**src/rtl/lcd_bus_arbiter.sv**
```systemverilog
// rtl/lcd_bus_arbiter.sv - round-robin arbiter and write-timing generator for an HD44780-style LCD bus
module lcd_bus_arbiter #(
    parameter int E_HIGH_CYC    = 1000,
    parameter int E_LOW_CYC     = 1000,
    parameter int CMD_WAIT_CYC  = 5000,
    parameter int LONG_WAIT_CYC = 200000
) (
    input  logic       clk,
    input  logic       reset_btn,
    input  logic       req0_valid,
    input  logic       req0_rs,
    input  logic [7:0] req0_data,
    output logic       req0_ready,
    input  logic       req1_valid,
    input  logic       req1_rs,
    input  logic [7:0] req1_data,
    output logic       req1_ready,
    output logic       lcd_rs,
    output logic       lcd_rw,
    output logic       lcd_e,
    output logic [7:0] lcd_data,
    output logic       busy,
    output logic       last_grant
);

    // Counter must cover the longest phase and never be narrower than 18 bits.
    localparam int MAX_AB  = (E_HIGH_CYC > E_LOW_CYC) ? E_HIGH_CYC : E_LOW_CYC;
    localparam int MAX_CD  = (CMD_WAIT_CYC > LONG_WAIT_CYC) ? CMD_WAIT_CYC : LONG_WAIT_CYC;
    localparam int MAX_CYC = (MAX_AB > MAX_CD) ? MAX_AB : MAX_CD;
    localparam int CNT_W   = ($clog2(MAX_CYC + 1) > 18) ? $clog2(MAX_CYC + 1) : 18;

    // Each phase ends when the counter reaches its cycle count minus one.
    localparam logic [CNT_W-1:0] E_HIGH_LAST = CNT_W'(E_HIGH_CYC - 1);
    localparam logic [CNT_W-1:0] E_LOW_LAST  = CNT_W'(E_LOW_CYC - 1);
    localparam logic [CNT_W-1:0] CMD_LAST    = CNT_W'(CMD_WAIT_CYC - 1);
    localparam logic [CNT_W-1:0] LONG_LAST   = CNT_W'(LONG_WAIT_CYC - 1);
    localparam logic [CNT_W-1:0] CNT_ONE     = CNT_W'(1);

    typedef enum logic [2:0] {
        S_IDLE,
        S_SETUP,
        S_E_HIGH,
        S_E_LOW,
        S_WAIT
    } state_t;

    state_t           state;
    logic [CNT_W-1:0] cnt;
    logic             can_accept;
    logic             sel1;
    logic             xfer;
    logic             long_cmd;
    logic [CNT_W-1:0] wait_last;

    // The bus is write-only.
    assign lcd_rw = 1'b0;

    // Requester 1 wins when it is alone, or when both ask and requester 0 went last.
    assign sel1       = req1_valid && (!req0_valid || !last_grant);
    assign can_accept = reset_btn && (state == S_IDLE);
    assign req0_ready = can_accept && req0_valid && !sel1;
    assign req1_ready = can_accept && sel1;
    assign xfer       = req0_ready || req1_ready;

    // Clear Display and Return Home (0x01..0x03 as commands) need the long settle time.
    assign long_cmd  = !lcd_rs && ((lcd_data == 8'h01) || (lcd_data == 8'h02) || (lcd_data == 8'h03));
    assign wait_last = long_cmd ? LONG_LAST : CMD_LAST;

    // Write sequencer: latch the granted byte, then setup, E pulse, E low and settle.
    always_ff @(posedge clk or negedge reset_btn) begin
        if (!reset_btn) begin
            state      <= S_IDLE;
            cnt        <= '0;
            lcd_rs     <= 1'b0;
            lcd_e      <= 1'b0;
            lcd_data   <= 8'h00;
            busy       <= 1'b0;
            last_grant <= 1'b1;
        end else begin
            case (state)
                S_IDLE: begin
                    if (xfer) begin
                        state      <= S_SETUP;
                        cnt        <= '0;
                        busy       <= 1'b1;
                        lcd_rs     <= sel1 ? req1_rs : req0_rs;
                        lcd_data   <= sel1 ? req1_data : req0_data;
                        last_grant <= sel1;
                    end
                end
                S_SETUP: begin
                    state <= S_E_HIGH;
                    cnt   <= '0;
                    lcd_e <= 1'b1;
                end
                S_E_HIGH: begin
                    if (cnt == E_HIGH_LAST) begin
                        state <= S_E_LOW;
                        cnt   <= '0;
                        lcd_e <= 1'b0;
                    end else begin
                        cnt <= cnt + CNT_ONE;
                    end
                end
                S_E_LOW: begin
                    if (cnt == E_LOW_LAST) begin
                        state <= S_WAIT;
                        cnt   <= '0;
                    end else begin
                        cnt <= cnt + CNT_ONE;
                    end
                end
                S_WAIT: begin
                    if (cnt == wait_last) begin
                        state <= S_IDLE;
                        cnt   <= '0;
                        busy  <= 1'b0;
                    end else begin
                        cnt <= cnt + CNT_ONE;
                    end
                end
                default: begin
                    state <= S_IDLE;
                    cnt   <= '0;
                    lcd_e <= 1'b0;
                    busy  <= 1'b0;
                end
            endcase
        end
    end

endmodule

```
**config.mk**
```make
export PLATFORM = ihp-sg13g2
export DESIGN_NAME = lcd_bus_arbiter
export DESIGN_NICKNAME = d
export VERILOG_FILES = /design/src/rtl/lcd_bus_arbiter.sv
export SDC_FILE = /design/constraint.sdc
export NUM_CORES = 1
export LEC_CHECK = 0
export ABC_CLOCK_PERIOD_IN_PS = 1700
export BUFFER_PORTS_ARGS = -buffer_cell sg13g2_buf_4
export CORE_AREA = 35 35 114 117
export CTS_BUF_LIST = sg13g2_buf_8 sg13g2_buf_16
export DETAILED_ROUTE_END_ITERATION = 7
export DIE_AREA = 0 0 149 152
export PLACE_DENSITY = 0.82
export SYNTH_ARGS = -nofsm -noshare
export SYNTH_HDL_FRONTEND = slang
export SYNTH_SLANG_ARGS = --single-unit
export TNS_END_PERCENT = 10
```
**constraint.sdc**
```tcl
create_clock -name clk -period 1.7 [get_ports clk]
set_input_delay 0.085 -clock clk [delete_from_list [all_inputs] [get_ports clk]]
set_output_delay 0.085 -clock clk [all_outputs]
set_load 0.01 [all_outputs]
```
==> results of run 1 <==
[where the power goes]
| group | internal (W) | switching, W |
|---|---|---|
| Sequential | 0.00104 | 0 |
| Clock | 0.000400 | 0.000222 |
| Combinational | 0.0000356 | 0.0000224 |
[worst register-to-register path, stage delays in order (launching register included)]
cell      delay [ns]
dfrbpq_1        0.23
nand3_1         0.16
or4_1           0.22
nor4_2          0.27
inv_2           0.08
a221oi_1        0.28
nor2_1          0.09
[cell usage after synthesis (4+ instances only)]
cell type   n  area [um^2]
inv_1       9         49.0
xnor2_1     7          102
nand4_1     6         65.3
o21ai_1    18          163
nor2b_1     4         36.3
a21oi_1     8         72.6
dfrbpq_1   33         1620
mux2_1     20          363
xor2_1      4         58.1
nand3_1     9         81.6
nor3_1      8         72.6
nand2_1    17          123
buf_1       4         29.0
nor4_1      4         43.5
nor2_1     19          138
nand2b_1    5         45.4
[per-stage QoR]
stage	hold slack [ns]	util (%)	setup slack [ns]	std cells	total power, W
after global routing	0.126	68.6	0.0831	251	0.00177
after global placement	0.291	64.4	0.277	235	0.00110
final	0.121	68.6	0.240	251	0.00172
after floorplan	0.182	-	0.406	194	0.00106
after CTS	0.117	68.6	0.219	251	0.00173
after detailed placement	0.302	64.4	0.224	235	0.00110
[worst paths after layout]
kind                       startpoint     endpoint  slack (ns)
setup / recovery               cnt[0]       cnt[7]        0.24
hold / removal             req0_valid   last_grant        0.12
setup reg to reg               cnt[0]       cnt[7]        0.24
hold reg to reg            last_grant   last_grant        0.31
max in group asynchronous   reset_btn      cnt[14]        0.91
min in group asynchronous   reset_btn  lcd_data[5]        0.29
[cell families after synthesis]
kind of cell	after synthesis	synth area share (%)
AND/OR/NAND/NOR	86	23.7
flip-flops	33	49.2
AO/OA/AOI/OAI	28	7.95
multiplexers	20	11.0
buffers and inverters	15	3.04
XOR/XNOR	11	4.86
other	1	0.221
[per-layer routing]
metal / up-vias / routed length [um] / track usage (%)
Metal5: - / 0 / 0
Metal2: 659 / 2800 / 7.51
Metal4: 0 / 72 / 0
Metal1: 816 / - / -
Metal3: 19 / 3290 / 7.47
[cells in the final DEF, fill, tap and decap left out, types with 2 or more instances in the layout]
| cell type | netlist | final |
|---|---|---|
| or4_1 | 2 | 2 |
| o21ai_1 | 18 | 18 |
| xor2_1 | 4 | 4 |
| and3_1 | 2 | 2 |
| nor4_1 | 4 | 4 |
| and2_1 | 2 | 2 |
| buf_1 | 4 | 11 |
| buf_4 | 1 | 35 |
| nor3_1 | 8 | 8 |
| a21oi_1 | 8 | 8 |
| mux2_1 | 20 | 20 |
| xnor2_1 | 7 | 7 |
| nor2b_1 | 4 | 4 |
| nand2b_1 | 5 | 5 |
| nand2_1 | 17 | 17 |
| inv_1 | 9 | 16 |
| nand4_1 | 6 | 6 |
| nand3_1 | 9 | 9 |
| dfrbpq_1 | 33 | 33 |
| or2_1 | 2 | 2 |
| nor2_1 | 19 | 19 |
| buf_8 | 0 | 9 |
[registers in the layout, indices dropped and copies added, names as in the netlist]
register    cells
lcd_data        8
cnt            18
lcd_rs          1
state           3
last_grant      1
busy            1
lcd_e           1
[area by class of cell]
cell class,instances,area [um^2],area share [%]
multi-input combinational,145,1560,38.3
clock buffer,9,212,5.20
timing repair buffer,46,588,14.4
inverter,10,56.2,1.38
clock inverter,7,38.1,0.933
tie,1,7.26,0.178
sequential,33,1620,39.6
==> impl_metrics.py, run 1 <==
metrics = {
    "synth": {
        "yosysSeqAreaShare_pct": 49.2,
        "syn_area_um2": 3290,
        "syn-num-nets": 216,
        "synth-seq-cells": 33,
        "synth_cell_types": 31,
        "ys.flop_type": "dfrbpq_1",
        "yosysWarnings": 1,
        "syn_inst": 194,
        "synth_area_per_cell_um2": 16.9,
    },
    "setup_path": {
        "reg2reg_depth": 6,
        "path_class": "reg2reg",
        "critPathBufInv": 1,
        "slowest_stage": "a221oi_1",
        "crit_fanout": 7,
        "cp_top_family": "simple AND/OR/NAND/NOR gates",
        "cp_cell_sequence": "nand3_1 > or4_1 > nor4_2 > inv_2 > a221oi_1 > nor2_1",
        "setup.worst_path.end_class": "flop",
        "setup.worst_path.start_class": "flop",
        "arrival_ns": 1.50,
        "path_depth": 6,
        "required_ns": 1.74,
        "slowest_delay_ns": 0.28,
    },
    "worst_hold_path": {
        "hold_path.class": "in2reg",
        "hold_path_depth": 3,
    },
    "clock_network": {
        "numCtsBuffers": 9,
        "cts_tree": "built",
        "cts_setup_buffers": 0,
        "clock-sinks": 33,
        "clk_latency_ns": 0.17,
        "cts_resized": 0,
        "cts_max_level": 3,
        "clkTransAtPathRegs_ns": 0.03,
        "cts_hold_buf": 0,
        "cts_root_buffer": "buf_8",
        "cts_buffer_depth": 2,
    },
    "timing": {
        "hold_violations": 0,
        "rsz0062_at_grt": "no",
        "skew_ns": 0.00344,
        "drv_slew": 0,
        "worst_pin_slew_ns": 0.344,
        "setup-tns-final_ns": 0,
        "slew_headroom_pct": 86.3,
        "period_share_pct": 85.9,
        "drv_fanout": 0,
        "fin_crit_ns": 1.46,
        "max_freq_mhz": 685,
        "setup_violations": 0,
    },
    "flow_run": {
        "drv_cap": 0,
    },
    "floorplan": {
        "fp.coreArea_um2": 5950,
        "die_w_um": 149,
        "die_y_um": 152,
        "die_area_um2": 22600,
        "well_tap_count": 0,
        "std_cell_rows": 20,
        "initial_utilization_pct": 55.2,
        "io_pins": 37,
    },
    "final_layout": {
        "area_delta_synth_final_pct": 24.2,
        "layout-drive-gt1-share_pct": 19.1,
        "nFillCells": 278,
        "layout.nets": 268,
        "antennaDiodeCount": 0,
        "design_area_um2": 4080,
    },
    "global_routing": {
        "track_usage_pct": 3.75,
        "overflow": 0,
        "grt_pass1_wl_um": 9570,
        "antenna_found_initial": 0,
        "grt_pass1_vias": 1517,
        "grt_max_degree": 9,
    },
    "pwr": {
        "total_leakage_power_nw": 145,
        "ir_drop_uv": 2850,
        "powerDensity_nw_per_um2": 421,
    },
    "route": {
        "via_count": 1494,
        "via_per_inst": 5.95,
        "drt-wirelength-per-cell_um": 24.5,
        "routed_wl_um": 6160,
        "drt_iter0_markers": 65,
        "ant_nets": 0,
        "drc": 0,
        "dr.pass1.iters": 4,
    },
    "placement": {
        "postPlaceCellArea_um2": 3830,
        "gp_congestion": 0.551,
        "port_buffers": 35,
        "dp.final_hpwl_um": 5050,
    },
    "outcome": {
        "status": "finished clean",
    },
}
(Power assumes the default switching activity.)
==> run 2: changes to the inputs <==
Settings changed: CELL_PAD_IN_SITES_DETAIL_PLACEMENT set to 0, CELL_PAD_IN_SITES_GLOBAL_PLACEMENT set to 1, CORE_AREA 35 35 114 117 to 35 35 123 126, DIE_AREA 0 0 149 152 to 0 0 158 161, PLACE_DENSITY 0.82 to 0.83, RECOVER_POWER set to 50.
==> impl_metrics.py, run 2 (synthesized netlist as in run 1, its figures left out) <==
metrics = {
    "outcome": {
        "status": "finished clean",
    },
    "clock_network": {
        "cts_root_buffer": "buf_8",
        "cts_buffer_depth": 2,
        "cts_resized": 0,
        "cts_tree": "built",
        "clock-sinks": 33,
        "cts_hold_buf": 0,
        "cts_max_level": 3,
        "clk_latency_ns": 0.17,
        "cts_setup_buffers": 0,
        "numCtsBuffers": 9,
        "clkTransAtPathRegs_ns": 0.03,
    },
    "timing": {
        "whs_ns": 0.116,
        "drv_slew": 0,
        "slew_headroom_pct": 86.3,
        "rsz0062_at_grt": "no",
        "setup-tns-final_ns": 0,
        "setup_ws_ns": 0.220,
        "setup_violations": 0,
        "drv_fanout": 0,
        "skew_ns": 0.00391,
        "period_share_pct": 87.1,
        "worst_pin_slew_ns": 0.343,
        "hold_violations": 0,
        "max_freq_mhz": 676,
        "fin_crit_ns": 1.48,
    },
    "pwr": {
        "total_leakage_power_nw": 244,
        "combPwrFrac_pct": 3.3,
        "p_seq_share_pct": 60.2,
        "switching_share_pct": 14.6,
        "power_frac_clock_pct": 36.5,
        "ir_drop_uv": 3190,
        "powerDensity_nw_per_um2": 431,
        "p_sw_w": 0.000251,
        "p_int_w": 0.00147,
    },
    "global_routing": {
        "overflow": 0,
        "grt_max_degree": 9,
        "grt_pass1_vias": 1555,
        "antenna_found_initial": 0,
        "grt_pass1_wl_um": 9920,
        "track_usage_pct": 3.57,
    },
    "final_layout": {
        "regMostFlops": "cnt",
        "layout.nets": 269,
        "largest_reg_flops": 18,
        "final_common_cell": "dfrbpq_1",
        "largestRegisters": "cnt: 18 flops, lcd_data: 8 flops, state: 3 flops",
        "antennaDiodeCount": 0,
        "layout-drive-gt1-share_pct": 13.9,
        "final_cell_mix": "33 x dfrbpq_1, 25 x buf_1, 22 x buf_4, 20 x mux2_1, 19 x nor2_1",
        "area_delta_synth_final_pct": 21.5,
        "design_area_um2": 4000,
    },
    "setup_path": {
        "setup.worst_path.start_class": "flop",
        "path_class": "reg2reg",
        "critPathBufInv": 0,
        "cp_cell_sequence": "nand4_1 > nor4_1 > and3_1 > nand4_1 > xor2_1 > nor2_1",
        "setup.worst_path.end_class": "flop",
        "required_ns": 1.75,
        "crit_fanout": 7,
        "cp_top_family": "simple AND/OR/NAND/NOR gates",
        "slowest_delay_ns": 0.32,
        "arrival_ns": 1.53,
        "critPathMostFrequentCell": "nand4_1",
        "slowest_stage": "nor4_1",
    },
    "route": {
        "routed_wl_um": 6430,
        "drt_iter0_markers": 69,
        "ant_nets": 0,
        "dr.pass1.iters": 4,
        "via_per_inst": 5.98,
        "drc": 0,
        "via_count": 1506,
        "drt-wirelength-per-cell_um": 25.5,
    },
    "floorplan": {
        "std_cell_rows": 23,
        "io_pins": 37,
        "well_tap_count": 0,
        "die_area_um2": 25400,
        "fp.coreArea_um2": 7640,
        "die_w_um": 158,
        "die_y_um": 161,
        "initial_utilization_pct": 43.1,
    },
    "placement": {
        "port_buffers": 35,
        "postPlaceCellArea_um2": 3840,
        "gp_congestion": 0.475,
        "preCtsSetupSlack_ns": 0.259,
        "dp.final_hpwl_um": 5230,
    },
    "flow_run": {
        "drv_cap": 0,
    },
    "worst_hold_path": {
        "hold_path.class": "in2reg",
    },
}
[run 2: cell count changes in the layout (fill, tap and decap cells not counted), sizes merged]
cell / previous run / this run
buf: 55 / 56
[run 2: power by group through the flow]
stage,clock [W],sequential (W),combinational (W)
after CTS,0.000639,0.00104,0.0000590
final,0.000629,0.00104,0.0000573
after global placement,0,0.00105,0.0000588
after global routing,0.000677,0.00104,0.0000630
after detailed placement,0,0.00105,0.0000588
after floorplan,0,0.00105,0.0000175
[run 2: worst register-to-register path, stage by stage (launching register included)]
cell and delay (ns):
dfrbpq_1 0.24, nand4_1 0.24, nor4_1 0.32, and3_1 0.24, nand4_1 0.14, xor2_1 0.12
nor2_1 0.05
[run 2: final cells by class]
| class | instances | area [um^2] |
|---|---|---|
| clock buffer | 9 | 212 |
| multi-input combinational | 145 | 1560 |
| inverter | 10 | 56.2 |
| tie | 1 | 7.26 |
| fill | 462 | 3640 |
| clock inverter | 7 | 38.1 |
| sequential | 33 | 1620 |
| timing repair buffer | 47 | 501 |
[run 2: routing by layer]
| metal | share of wire [%] | track usage (%) | routed length [um] | vias to the layer above |
|---|---|---|---|---|
| Metal1 | - | - | - | 816 |
| Metal2 | 61 | 9.63 | 3910 | 674 |
| Metal3 | 38 | 5.08 | 2450 | 16 |
| Metal4 | 1.0 | 0 | 65 | 0 |
| Metal5 | 0 | 0 | 0 | - |
[run 2: path summary, 6_finish.rpt]
path                             from     endpoint  slack, ns  cells after the start
min in group asynchronous   reset_btn  lcd_data[2]       0.20                      1
max in group asynchronous   reset_btn        lcd_e       0.59                      5
min                        req0_valid   last_grant       0.12                      3
min reg2reg                last_grant   last_grant       0.31                      1
max reg2reg                    cnt[7]      cnt[17]       0.22                      6
max                            cnt[7]      cnt[17]       0.22                      6
[run 2: stage by stage]
stage	total power (W)	instances	utilization, %
CTS	0.00174	252	53.6
global route	0.00178	252	52.3
floorplan	0.00106	194	-
finish	0.00172	252	52.3
global placement	0.00111	236	50.3
detailed placement	0.00111	236	50.3
